## src/rtl/frame_reader_pkg.sv

```systemverilog
// rtl/frame_reader_pkg.sv - shared types and field widths for the frame reader
//
// Purpose: FSM state encoding, DRAM address field widths and pixel width
// used by frame_reader and its pixel FIFO.
package frame_reader_pkg;

  typedef enum logic [1:0] {
    LATCH      = 2'd0,
    WAIT_SPACE = 2'd1,
    REQ        = 2'd2,
    RECV       = 2'd3
  } state_t;

  // req_addr = {base[31:BASE_LSB], y[Y_W-1:0], x[X_W-1:0], 2'b00}
  localparam int X_W      = 10;
  localparam int Y_W      = 10;
  localparam int BASE_LSB = 22;
  localparam int PIX_W    = 24;

endpackage

```

## src/rtl/pixel_fifo.sv

```systemverilog
// rtl/pixel_fifo.sv - synchronous pixel FIFO with free-entry count
//
// Purpose: buffers returned read data between the fetch FSM and the video
// output. Head data is read combinationally (zero added latency on pop side).
// Ports:
//   clk, resetn          clock, synchronous active-low reset (empties FIFO)
//   push, push_data      write one entry (ignored when full)
//   pop                  remove head entry (ignored when empty)
//   head                 current head entry
//   full, empty          occupancy flags
//   free                 number of free entries (0..DEPTH)
module pixel_fifo #(
  parameter int WIDTH = 24,
  parameter int DEPTH = 16
) (
  input  logic                       clk,
  input  logic                       resetn,
  input  logic                       push,
  input  logic [WIDTH-1:0]           push_data,
  input  logic                       pop,
  output logic [WIDTH-1:0]           head,
  output logic                       full,
  output logic                       empty,
  output logic [$clog2(DEPTH):0]     free
);

  localparam int AW = $clog2(DEPTH);

  logic [WIDTH-1:0] mem [DEPTH];
  logic [AW-1:0]    wr_ptr;
  logic [AW-1:0]    rd_ptr;
  logic [AW:0]      count;
  logic             do_push;
  logic             do_pop;

  assign do_push = push && !full;
  assign do_pop  = pop && !empty;

  always_ff @(posedge clk) begin
    if (!resetn) begin
      wr_ptr <= '0;
      rd_ptr <= '0;
      count  <= '0;
    end else begin
      if (do_push) wr_ptr <= wr_ptr + AW'(1);
      if (do_pop)  rd_ptr <= rd_ptr + AW'(1);
      case ({do_push, do_pop})
        2'b10:   count <= count + (AW+1)'(1);
        2'b01:   count <= count - (AW+1)'(1);
        default: ;
      endcase
    end
  end

  // Storage needs no reset: entries are only visible once counted.
  always_ff @(posedge clk) begin
    if (do_push) mem[wr_ptr] <= push_data;
  end

  assign head  = mem[rd_ptr];
  assign empty = (count == '0);
  assign full  = (count == (AW+1)'(DEPTH));
  assign free  = (AW+1)'(DEPTH) - count;

endmodule

```

## src/rtl/frame_reader.sv

```systemverilog
// rtl/frame_reader.sv - frame buffer read engine streaming pixels to video out
//
// Purpose: fetches a frame from DRAM in raster order as BURST-word reads,
// buffers words in pixel_fifo and presents one pixel per accepted beat.
// Ports:
//   clk, resetn                       clock, synchronous active-low reset
//   frame_base                        frame base, captured at frame start
//   req_valid/req_ready/req_addr      burst read request channel
//   resp_valid/resp_data              read data beats, pixel in [23:0]
//   video_valid/video_ready           pixel stream handshake
//   video_pixel, video_eof            pixel and last-pixel-of-frame marker
//   underflow_count                   starved-sink cycle counter
// Build option: FRAME_READER_UNDERFLOW_EN enables underflow_count; when
// undefined the output is tied to zero.
module frame_reader
  import frame_reader_pkg::*;
#(
  parameter int H_PIXELS   = 800,
  parameter int V_LINES    = 600,
  parameter int BURST      = 8,
  parameter int FIFO_DEPTH = 16
) (
  input  logic             clk,
  input  logic             resetn,
  input  logic [31:0]      frame_base,
  output logic             req_valid,
  input  logic             req_ready,
  output logic [31:0]      req_addr,
  input  logic             resp_valid,
  input  logic [31:0]      resp_data,
  output logic             video_valid,
  input  logic             video_ready,
  output logic [PIX_W-1:0] video_pixel,
  output logic             video_eof,
  output logic [15:0]      underflow_count
);

  localparam int FW = $clog2(FIFO_DEPTH) + 1;
  localparam int BW = (BURST > 1) ? $clog2(BURST) : 1;

  localparam logic [X_W:0]   X_STEP    = (X_W+1)'(BURST);
  localparam logic [X_W:0]   X_END     = (X_W+1)'(H_PIXELS);
  localparam logic [X_W-1:0] X_LAST    = X_W'(H_PIXELS - 1);
  localparam logic [Y_W-1:0] Y_LAST    = Y_W'(V_LINES - 1);
  localparam logic [BW-1:0]  BEAT_LAST = BW'(BURST - 1);
  localparam logic [FW-1:0]  FREE_MIN  = FW'(BURST);

  state_t              state_q, state_d;
  logic [31:BASE_LSB]  base_q;
  logic [X_W-1:0]      x_q;
  logic [Y_W-1:0]      y_q;
  logic [BW-1:0]       beat_q;
  logic [X_W-1:0]      ox_q;
  logic [Y_W-1:0]      oy_q;

  logic                fifo_push;
  logic                fifo_pop;
  logic                fifo_full;
  logic                fifo_empty;
  logic [FW-1:0]       fifo_free;
  logic [PIX_W-1:0]    fifo_head;

  logic                x_wrap;
  logic                last_beat;
  logic                unused_bits;

  assign unused_bits = ^{resp_data[31:PIX_W], frame_base[BASE_LSB-1:0]};

  // Beats outside RECV are dropped; the full gate never fires thanks to the
  // free-space check before each request.
  assign fifo_push = (state_q == RECV) && resp_valid && !fifo_full;
  assign x_wrap    = (({1'b0, x_q} + X_STEP) == X_END);
  assign last_beat = fifo_push && (beat_q == BEAT_LAST);

  pixel_fifo #(
    .WIDTH (PIX_W),
    .DEPTH (FIFO_DEPTH)
  ) u_fifo (
    .clk       (clk),
    .resetn    (resetn),
    .push      (fifo_push),
    .push_data (resp_data[PIX_W-1:0]),
    .pop       (fifo_pop),
    .head      (fifo_head),
    .full      (fifo_full),
    .empty     (fifo_empty),
    .free      (fifo_free)
  );

  always_comb begin
    state_d   = state_q;
    req_valid = 1'b0;
    case (state_q)
      LATCH:      state_d = WAIT_SPACE;
      WAIT_SPACE: if (fifo_free >= FREE_MIN) state_d = REQ;
      REQ: begin
        req_valid = 1'b1;
        if (req_ready) state_d = RECV;
      end
      RECV: begin
        if (last_beat) state_d = (x_wrap && (y_q == Y_LAST)) ? LATCH : WAIT_SPACE;
      end
      default:    state_d = LATCH;
    endcase
  end

  always_ff @(posedge clk) begin
    if (!resetn) begin
      state_q <= LATCH;
      base_q  <= '0;
      x_q     <= '0;
      y_q     <= '0;
      beat_q  <= '0;
    end else begin
      state_q <= state_d;
      case (state_q)
        LATCH: begin
          base_q <= frame_base[31:BASE_LSB];
          x_q    <= '0;
          y_q    <= '0;
        end
        REQ: begin
          if (req_ready) beat_q <= '0;
        end
        RECV: begin
          if (fifo_push) begin
            beat_q <= beat_q + BW'(1);
            if (beat_q == BEAT_LAST) begin
              if (x_wrap) begin
                x_q <= '0;
                // On the final line LATCH re-zeroes y, so leave it alone.
                if (y_q != Y_LAST) y_q <= y_q + Y_W'(1);
              end else begin
                x_q <= x_q + X_W'(BURST);
              end
            end
          end
        end
        default: ;
      endcase
    end
  end

  assign req_addr = {base_q, y_q, x_q, 2'b00};

  assign video_valid = !fifo_empty;
  assign video_pixel = fifo_head;
  assign fifo_pop    = video_valid && video_ready;
  assign video_eof   = video_valid && (ox_q == X_LAST) && (oy_q == Y_LAST);

  // Output-side raster position, advanced per popped pixel.
  always_ff @(posedge clk) begin
    if (!resetn) begin
      ox_q <= '0;
      oy_q <= '0;
    end else if (fifo_pop) begin
      if (ox_q == X_LAST) begin
        ox_q <= '0;
        oy_q <= (oy_q == Y_LAST) ? '0 : oy_q + Y_W'(1);
      end else begin
        ox_q <= ox_q + X_W'(1);
      end
    end
  end

`ifdef FRAME_READER_UNDERFLOW_EN
  logic [15:0] underflow_q;

  always_ff @(posedge clk) begin
    if (!resetn) begin
      underflow_q <= '0;
    end else if (video_ready && fifo_empty && (state_q != LATCH) &&
                 (underflow_q != 16'hFFFF)) begin
      underflow_q <= underflow_q + 16'd1;
    end
  end

  assign underflow_count = underflow_q;
`else
  assign underflow_count = 16'h0000;
`endif

endmodule

```

## config.mk

```make
export PLATFORM = asap7
export DESIGN_NAME = frame_reader
export DESIGN_NICKNAME = d
export VERILOG_FILES = /design/src/rtl/frame_reader_pkg.sv /design/src/rtl/pixel_fifo.sv /design/src/rtl/frame_reader.sv
export SDC_FILE = /design/constraint.sdc
export NUM_CORES = 1
export LEC_CHECK = 0
export ABC_AREA = 0
export BUFFER_PORTS_ARGS = -buffer_cell BUFx2_ASAP7_75t_R
export CAP_MARGIN = 10
export CORE_MARGIN = 1.5
export CORE_UTILIZATION = 65
export CORNER = TC
export CTS_BUF_LIST = BUFx2_ASAP7_75t_R BUFx4_ASAP7_75t_R BUFx8_ASAP7_75t_R
export CTS_CLUSTER_DIAMETER = 25
export DETAILED_ROUTE_END_ITERATION = 7
export PLACE_DENSITY = 0.93
export SLEW_MARGIN = 25
export SYNTH_ARGS = -nofsm -noshare
export SYNTH_HDL_FRONTEND = slang
export SYNTH_SLANG_ARGS = --single-unit
```

## constraint.sdc

```tcl
# times in ps, capacitances in fF
create_clock -name clk -period 1125 [get_ports clk]
set_input_delay 225 -clock clk [delete_from_list [all_inputs] [get_ports clk]]
set_output_delay 225 -clock clk [all_outputs]
set_load 2 [all_outputs]
```

Yosys cells after proc, flatten, opt, wreduce, memory -nomap -nowiden

Memories as Yosys holds them, arrays and structs flattened. A register that Yosys moved wholly into a read port is not among the register bits.
Index checks and enable logic that the tools add are counted.

Bits in latches: 0
Bits in registers: 68
Memories kept: 1
Bits in read-only memories: 0
Memory bits (writable): 384
Output and inout bits: 75

Memories:

| memory     | words | width | read ports | clocked after Yosys merged registers in | wr ports | RTL line         | RTL |
|---|---|---|---|---|---|---|---|
| u_fifo.mem | 16    | 24    | 1          | 1                                       | 1        | pixel_fifo.sv:29 | `logic [WIDTH-1:0] mem [DEPTH];` |

Reduce and logical (&&, ||, !) cells: 21
Add/subtract/negate cells: 11
$mul: 0
Multiplexer cells: 25
Div/mod/pow operators: 0
Equal/unequal tests: 19
Bitwise gates (word level): 0
Shift-type cells: 0
$lt $le $gt $ge: 1

Operators by type and width:

| kind                    | number |
|---|---|
| $mux W10                | 9 |
| $pmux W10 S2            | 2 |
| $add A10 B1 Y10 const B | 3 |
| $eq A10 B10 Y1 const B  | 3 |
| $add A10 B4 Y11 const B | 1 |
| $eq A11 B10 Y1 const B  | 1 |
| $add A10 B4 Y10 const B | 1 |
| $ne A10 B10 Y1 const B  | 1 |
| $ne A2 B2 Y1 const B    | 5 |
| $pmux W5 S2             | 1 |
| $logic_and A1 B1 Y1     | 9 |
| $reduce_and A3 Y1       | 3 |
| $add A4 B1 Y4 const B   | 2 |
| $mux W4                 | 2 |
| $pmux W2 S4             | 1 |
| $eq A2 B2 Y1 const B    | 3 |
| $mux W2                 | 3 |
| $mux W3                 | 2 |
| $pmux W3 S2             | 1 |
| $reduce_bool A2 Y1      | 3 |
| $add A5 B1 Y5 const B   | 1 |
| $eq A5 B5 Y1 const B    | 1 |
| $ge A5 B4 Y1 const B    | 1 |
| $logic_not A5 Y1        | 1 |
| 11 further kinds        | 17 |

Longest topological paths before layout

Gate-level depths: netlist (run 1).

Word-level depth: 6
Depth in mapped cells: 14

By module

Synthesis (run 1) repeated with hierarchy kept, for this count alone.

Cells, all modules: 2,524
Area, all modules: 320.002 µm²

Modules (own cells, without submodules):

| module       | times used | area an instance (µm²) | sequential area each (µm²) | cells each |
|---|---|---|---|---|
| pixel_fifo   | 1          | 278.624                | 116.932                    | 2,175 |
| frame_reader | 1          | 41.378                 | 15.163                     | 349 |

Worst setup path before layout (run 1)

Ideal clock, no wire load.

Kind: in2reg
Start point: input port resp_valid
End point: register u_fifo.count[3]
Path slack: 606.2 ps
Required time: 1,107.7 ps
Arrival time: 501.5 ps
Cell stages on the path: 12
Buffers on the path: 1
Cells stage by stage: INVx1 > AOI211x1 > BUFx3 > NOR2x1 > FAx1 > INVx1 > FAx1 > INVx1 > AND3x1 > AO21x1 > XNOR2x2 > AND2x2

Cells in the longest elaborated chain, start to end: 5
Elaborated cells on any way between the ends: 7

RTL lines:

| item                                                     | RTL line           | RTL |
|---|---|---|
| start: declaration                                       | frame_reader.sv:29 | `input logic resp_valid,` |
| $logic_and A1 B1 Y1 * (2 in series)                      | frame_reader.sv:71 | `assign fifo_push = (state_q == RECV) && resp_valid && !fifo_full;` |
| $logic_and A1 B1 Y1 *                                    | pixel_fifo.sv:36   | `assign do_push = push && !full;` |
| $eq A2 B1 Y1 / $eq A2 B2 Y1 (equally long branches)      | pixel_fifo.sv:47   | `case ({do_push, do_pop})` |
| $pmux W5 S2 / $reduce_bool A2 Y1 (equally long branches) | -                  |  |
| end signal: assignment                                   | pixel_fifo.sv:48   | `2'b10: count <= count + (AW+1)'(1);` |
| end signal: assignment                                   | pixel_fifo.sv:49   | `2'b01: count <= count - (AW+1)'(1);` |
| end: declaration                                         | pixel_fifo.sv:32   | `logic [AW:0] count;` |

Every way passes the cells marked *; elsewhere a longest branch is shown, timed or not.
A chain may end at the register's enable or synchronous reset.

==> out/qor.txt, run 1 <==
Detail Route Antenna Nets - 0
Logic pwr share - 30.0%
Most Frequent Cell on Critical Path - OA211x2
flops & latches, synth - 453
clk root buf - BUFx8
First-pass DRT Iterations - 6
CTS buffer count - 52
Netlist Area Pre-Place - 311 sq um
TritonCTS clock tree - built
Peak Freq - 1170 MHz
post-cts gate resize count - 0
Worst EP required - 900 ps
slowest CP cell - DFFHQNx3
Clock Tree Buf Depth - 3
Worst-Margin Slew - 364 ps
P_int - 0.980 mW
FFs w/ async S/R, synth - 0%
H-Tree Depth - 2
critical setup path kind - register to output port
Worst Setup End Kind - output port
area growth from synthesis to layout - 3.37%
crit-path max FO - 110
Post-Syn Instances - 2,485
global route total overflow - 0
gr usage total - 11.8%
WP data arrival - 628 ps
count of different cell masters after synthesis - 38
vias in the first global route - 19,495
status - finished, violations left
Pwr Total - 1.36 mW
commonest cells after routing, fill and taps aside - DFFHQNx1 (450), AO21x1 (399), NOR2x1 (300)
unrepaired setup endpoints after global routing - no
# DRC - 0
largest delay contributor family on the critical path - compound AO/OA/AOI/OAI gates
critical path depth - 6
Switching Power - 0.385 mW
WL final - 6180 microns
hold path cells - 2
Iter 0 DRT Violations - 458
Crit path largest cell delay - 139 ps
Starting Density - 65.9%
Die W - 24.9 microns
r2r worst-path depth - 9
max cap viols - 0
setup TNS - 0 ps
gpl congestion - 0.552
FP Rows - 80
commonest non-fill, non-tap cell in the layout - DFFHQNx1
Routed WL per cell - 2.33 microns
Critical Path Start Type - register
Synth Flop Type - DFFHQNx1
pin count of the biggest net entering global routing - 169
Port Buffer Count - 92
Die ar. - 619 sq um
worst vdd ir - 0.00261 V
final hold vios - 0
I/O pins - 144
first-pass GRT wire length - 9700 microns
Slew Viols, Final - 48
Leak Pwr - 308 nW
post-CTS setup buffers - 0
Flop pwr share - 41.8%
final period utilization - 75.8%
fin nets - 2,522
clock share of power - 28.2%
Skew-Pair Late Insertion Delay - 87 ps
layout cell share with drive strength beyond 1 - 26.6%
Sink Count - 453
Buf/Inv on CP - 2
detailed placement HPWL - 3660 microns
cells along the critical path - BUFx6f > OA211x2 > OR3x1 > OA211x2 > AO21x1 > BUFx2
hold slack final - 64.9 ps
fin crit period - 853 ps
core footprint - 472 sq um
routed vias/inst - 7.99
hold_buf cts - 0
Rel. slew slack - -13.6%
PwrDens - 4240 mW/mm^2
register area share after synthesis - 42.4%
Synth Area per Inst - 0.125 sq um
diode count - 0
Setup-failing EPs final - 0
Sw Ratio - 28.2%
Clock Pin Slew Worst Setup and Hold Paths - 16 ps
Synth Warn # - 1
DR vias - 21,154
Hold Path Class - register to register
failing checks - slew limit
Die Y - 24.9 microns
Clock Skew - 5.91 ps
## final cells by class
class	instances	area, sq um
Inverter	226	9.93
Clock buffer	88	13.4
Clock inverter	4	0.262
Sequential cell	453	132
Tap cell	160	4.67
Fill cell	2103	151
Multi-Input combinational cell	1581	150
Tie cell	21	0.919
Timing Repair Buffer	116	10.2
## cells in the mapped netlist (all sizes together) (10+ instances only)
master / n / share of area (%)
AND2: 28 / 0.82
AND3: 37 / 1.1
AND4: 12 / 0.39
AO21: 419 / 12
BUF: 224 / 6.1
DFFHQN: 453 / 42
INV: 226 / 3.2
NAND2: 249 / 7.0
NOR2: 300 / 8.4
OA21: 160 / 5.2
OA211: 181 / 6.8
OAI21: 34 / 1.3
OR2: 38 / 1.1
OR3: 70 / 2.0
OR4: 14 / 0.47
XNOR2: 10 / 0.52
## worst min-delay path: cells and delay by family, from the launching register on
kind	cells	cell delay, ps
simple gates	2	29
flops	1	52
## per-stage QoR
stage / setup slack (ps) / util [%] / std cells / area [sq um]
final: 272 / 68.1 / 2649 / 322
after global routing: 264 / 68.1 / 2649 / 322
after CTS: 287 / 68.1 / 2649 / 322
after detailed placement: 384 / 65.2 / 2557 / 308
after global placement: 389 / 64.8 / 2547 / 306
after floorplan: 606 / - / 2505 / 312
## power by group through the flow
| stage | Sequential, mW | Clock [mW] | Combinational (mW) |
|---|---|---|---|
| floorplan | 0.571 | 0 | 0.364 |
| global placement | 0.584 | 0 | 0.401 |
| detailed placement | 0.586 | 0 | 0.406 |
| CTS | 0.571 | 0.385 | 0.408 |
| global route | 0.573 | 0.400 | 0.427 |
| finish | 0.571 | 0.385 | 0.409 |
## worst paths after layout
| check | startpoint | to | slack (ps) |
|---|---|---|---|
| max | register | video_pixel[2] | 272 |
| min | u_fifo.rd_ptr[2]$_SDFFE_PN0P_ | register | 65 |
| max reg2reg | state_q[1]$_SDFFE_PN0P_ | u_fifo.mem[14][9]$_DFFE_PP_ | 613 |
| min reg2reg | u_fifo.rd_ptr[2]$_SDFFE_PN0P_ | register | 65 |
## routing by layer
metal  wire, microns  vias to the layer above  track usage, %
M1                 -                     8133               -
M2              2050                    11393            27.2
M3              3110                     1475            25.0
M4               860                      151            2.68
M5               154                        2            2.20
M6                 0                        0               0
M7                 0                        -               0
## kinds of logic (layout without fill, tap and decap cells)
family                     after synthesis  after routing  share of synthesized area [%]
buffers and inverters                  450            434                           9.27
AOI/OAI and AO/OA                      803            803                           25.6
and+or+nand+nor                        760            760                           21.7
adders and majority gates                2              2                          0.131
xor gates and xnor gates                16             16                          0.829
DFF                                    453            453                           42.4
other                                    1             21                         0.0141
## flip-flops by register name, indices dropped and copies added, names as in the netlist, named ones only
signal and count:
u_fifo.rd_ptr 4, u_fifo.mem 384, ox_q 10, state_q 2
u_fifo.count 5, beat_q 3, u_fifo.wr_ptr 4, oy_q 10
y_q 10, base_q 10, x_q 7
(Power assumes the default switching activity.)
==> run 2, diff against run 1 <==
--- a/config.mk
+++ b/config.mk
@@ -9,12 +9,12 @@
 export BUFFER_PORTS_ARGS = -buffer_cell BUFx2_ASAP7_75t_R
 export CAP_MARGIN = 10
 export CORE_MARGIN = 1.5
-export CORE_UTILIZATION = 65
+export CORE_UTILIZATION = 57
 export CORNER = TC
 export CTS_BUF_LIST = BUFx2_ASAP7_75t_R BUFx4_ASAP7_75t_R BUFx8_ASAP7_75t_R
 export CTS_CLUSTER_DIAMETER = 25
 export DETAILED_ROUTE_END_ITERATION = 7
-export PLACE_DENSITY = 0.93
+export PLACE_DENSITY = 0.87
 export SLEW_MARGIN = 25
 export SYNTH_ARGS = -nofsm -noshare
 export SYNTH_HDL_FRONTEND = slang
==> constraint.sdc (replaced) <==
# times in ps, capacitances in fF
create_clock -name clk -period 720 [get_ports clk]
set_input_delay 144 -clock clk [delete_from_list [all_inputs] [get_ports clk]]
set_output_delay 144 -clock clk [all_outputs]
set_load 2 [all_outputs]
==> out/qor.txt, run 2 (same netlist as run 1, synthesis figures left out) <==
max reg flops - 384 (unchanged)
RR Endpoint - u_fifo.mem[9][10]$_DFFE_PP_
TritonCTS clock tree - built
fin crit period - 694 ps
WL final - 6220 microns (+0.66%)
detailed placement HPWL - 3740 microns (+2.2%)
Die ar. - 695 sq um (+12%)
clk root buf - BUFx8
Pwr Total - 2.14 mW (+57%)
status - completed
Worst Setup End Kind - output port
Critical Path Start Type - register
setup slack, reg-to-reg - 210 ps (-402 ps)
slowest CP cell - DFFHQNx3
worst slack, placed - 121 ps (-264 ps)
hold_buf cts - 0 (unchanged)
Die W - 26.4 microns (+6.0%)
post-CTS setup buffers - 0 (unchanged)
end of the critical path - video_pixel[2]
Skew-Pair Late Insertion Delay - 89 ps (+2 ps)
core footprint - 542 sq um (+15%)
routed vias/inst - 7.90 (-1.1%)
commonest cells after routing, fill and taps aside - DFFHQNx1 (450), AO21x1 (399), NOR2x1 (300)
crit-path max FO - 33 (-70%)
worst vdd ir - 0.00215 V (-18%)
final period utilization - 96.4%
cells along the critical path - INVx1 > BUFx3 > OA211x2 > AO21x1 > OA211x2 > AO21x1 > BUFx2
FILL cells - 2,516 (+20%)
max cap viols - 0 (unchanged)
global route total overflow - 0 (unchanged)
Rel. slew slack - 14.9% (+29 points)
Setup-failing EPs final - 0 (unchanged)
Detail Route Antenna Nets - 0 (unchanged)
Peak Freq - 1440 MHz
Starting Density - 57.5% (-8.4 points)
diode count - 0 (unchanged)
Leak Pwr - 312 nW (+1.6%)
post-cts gate resize count - 0 (unchanged)
PwrDens - 6610 mW/mm^2 (+56%)
Clock Pin Slew Worst Setup and Hold Paths - 15 ps (about the same)
routed length on M2 - 2180 microns (+6.1%)
Post-Route Utilization - 59.7% (-8.4 points)
pin count of the biggest net entering global routing - 140 (-17%)
Sink Count - 453 (unchanged)
Hold Path Class - register to register
Die Y - 26.4 microns (+6.0%)
critical setup path kind - register to output port
gpl congestion - 0.554 (+0.27%)
first-pass GRT wire length - 9720 microns (+0.26%)
Top reg by flops - u_fifo.mem
Routed WL per cell - 2.33 microns (about the same)
RR Startpoint - state_q[1]$_SDFFE_PN0P_
unrepaired setup endpoints after global routing - no
area growth from synthesis to layout - 3.98%
hold slack final - 66.0 ps (+1.11 ps)
H-Tree Depth - 2 (unchanged)
CTS buffer count - 52 (unchanged)
Port Buffer Count - 92 (unchanged)
setup TNS - 0 ps (unchanged)
fin worst setup slack - 25.8 ps (-246 ps)
Worst-Margin Slew - 272 ps (-91.3 ps)
fin nets - 2,533 (+0.44%)
DR vias - 21,065 (-0.42%)
I/O pins - 144 (unchanged)
Worst EP required - 576 ps (-324 ps)
r2r worst-path depth - 7 (-2)
Clock Skew - 6.45 ps (+0.541 ps)
FP Rows - 86 (+7.5%)
M4 wire len - 819 microns (-4.8%)
vias in the first global route - 19,454 (-0.21%)
gr usage total - 10.5% (-1.3 points)
Iter 0 DRT Violations - 509 (+11%)
WL M3 - 3010 microns (-3.1%)
layout cell share with drive strength beyond 1 - 26.7% (+0.17 points)
WP data arrival - 550 ps (-78 ps)
# DRC - 0 (unchanged)
commonest non-fill, non-tap cell in the layout - DFFHQNx1
Slew Viols, Final - 0 (-100%)
Clock Tree Buf Depth - 3 (unchanged)
Crit path largest cell delay - 111 ps (-28 ps)
final hold vios - 0 (unchanged)
First-pass DRT Iterations - 6 (unchanged)
run 2: changes by cell type in the layout (fill, tap and decap cells not counted), sizes merged:
cell,before,now
BUF,204,211
run 2: critical path, delay by kind of cell (launching register included):
kind	cells	cell delay, ps
buffers and inverters	3	193
AO/OA/AOI/OAI	4	138
flip-flops	1	111
run 2: how the worst min path moves through the flow:
stage,cells past startpoint,slack (ps),endpoint,start
4_1_cts,2,66,u_fifo.mem[7][16]$_DFFE_PP_,u_fifo.mem[7][16]$_DFFE_PP_
3_5_place_dp,2,63,register,u_fifo.rd_ptr[2]$_SDFFE_PN0P_
5_1_grt,2,67,u_fifo.mem[7][2]$_DFFE_PP_,u_fifo.mem[7][2]$_DFFE_PP_
3_3_place_gp,2,62,register,u_fifo.rd_ptr[2]$_SDFFE_PN0P_
2_1_floorplan,2,64,ox_q[3]$_SDFFE_PN0P_,ox_q[3]$_SDFFE_PN0P_
6_report,2,66,u_fifo.mem[7][20]$_DFFE_PP_,u_fifo.mem[7][20]$_DFFE_PP_
run 2: layer usage:
metal	global-route usage, %	share of wire (%)
M2	24.5	35
M3	21.3	48
M4	2.65	13
M5	2.58	3.3
M6	0	0.048
M7	0	0
run 2: stage by stage:
step / area [sq um] / instances
4_1_cts: 321 / 2659
3_3_place_gp: 307 / 2569
2_1_floorplan: 312 / 2505
5_1_grt: 324 / 2668
6_report: 324 / 2668
3_5_place_dp: 308 / 2571
run 2: layout make-up:
| cell class | count | area [sq um] | area share, % |
|---|---|---|---|
| Tie cell | 21 | 0.919 | 0.284 |
| Sequential cell | 453 | 132 | 40.8 |
| Clock buffer | 84 | 12.9 | 3.97 |
| Multi-Input combinational cell | 1581 | 150 | 46.4 |
| Clock inverter | 4 | 0.292 | 0.0901 |
| Inverter | 226 | 9.91 | 3.06 |
| Timing Repair Buffer | 127 | 12.2 | 3.78 |
| Tap cell | 172 | 5.02 | 1.55 |
run 2: report_power, final:
group	internal, mW	leakage [nW]	total (mW)	switching, mW
sequential	0.839	98.1	0.881	0.0415
clock	0.335	17.3	0.592	0.257
combinational	0.354	197	0.665	0.311
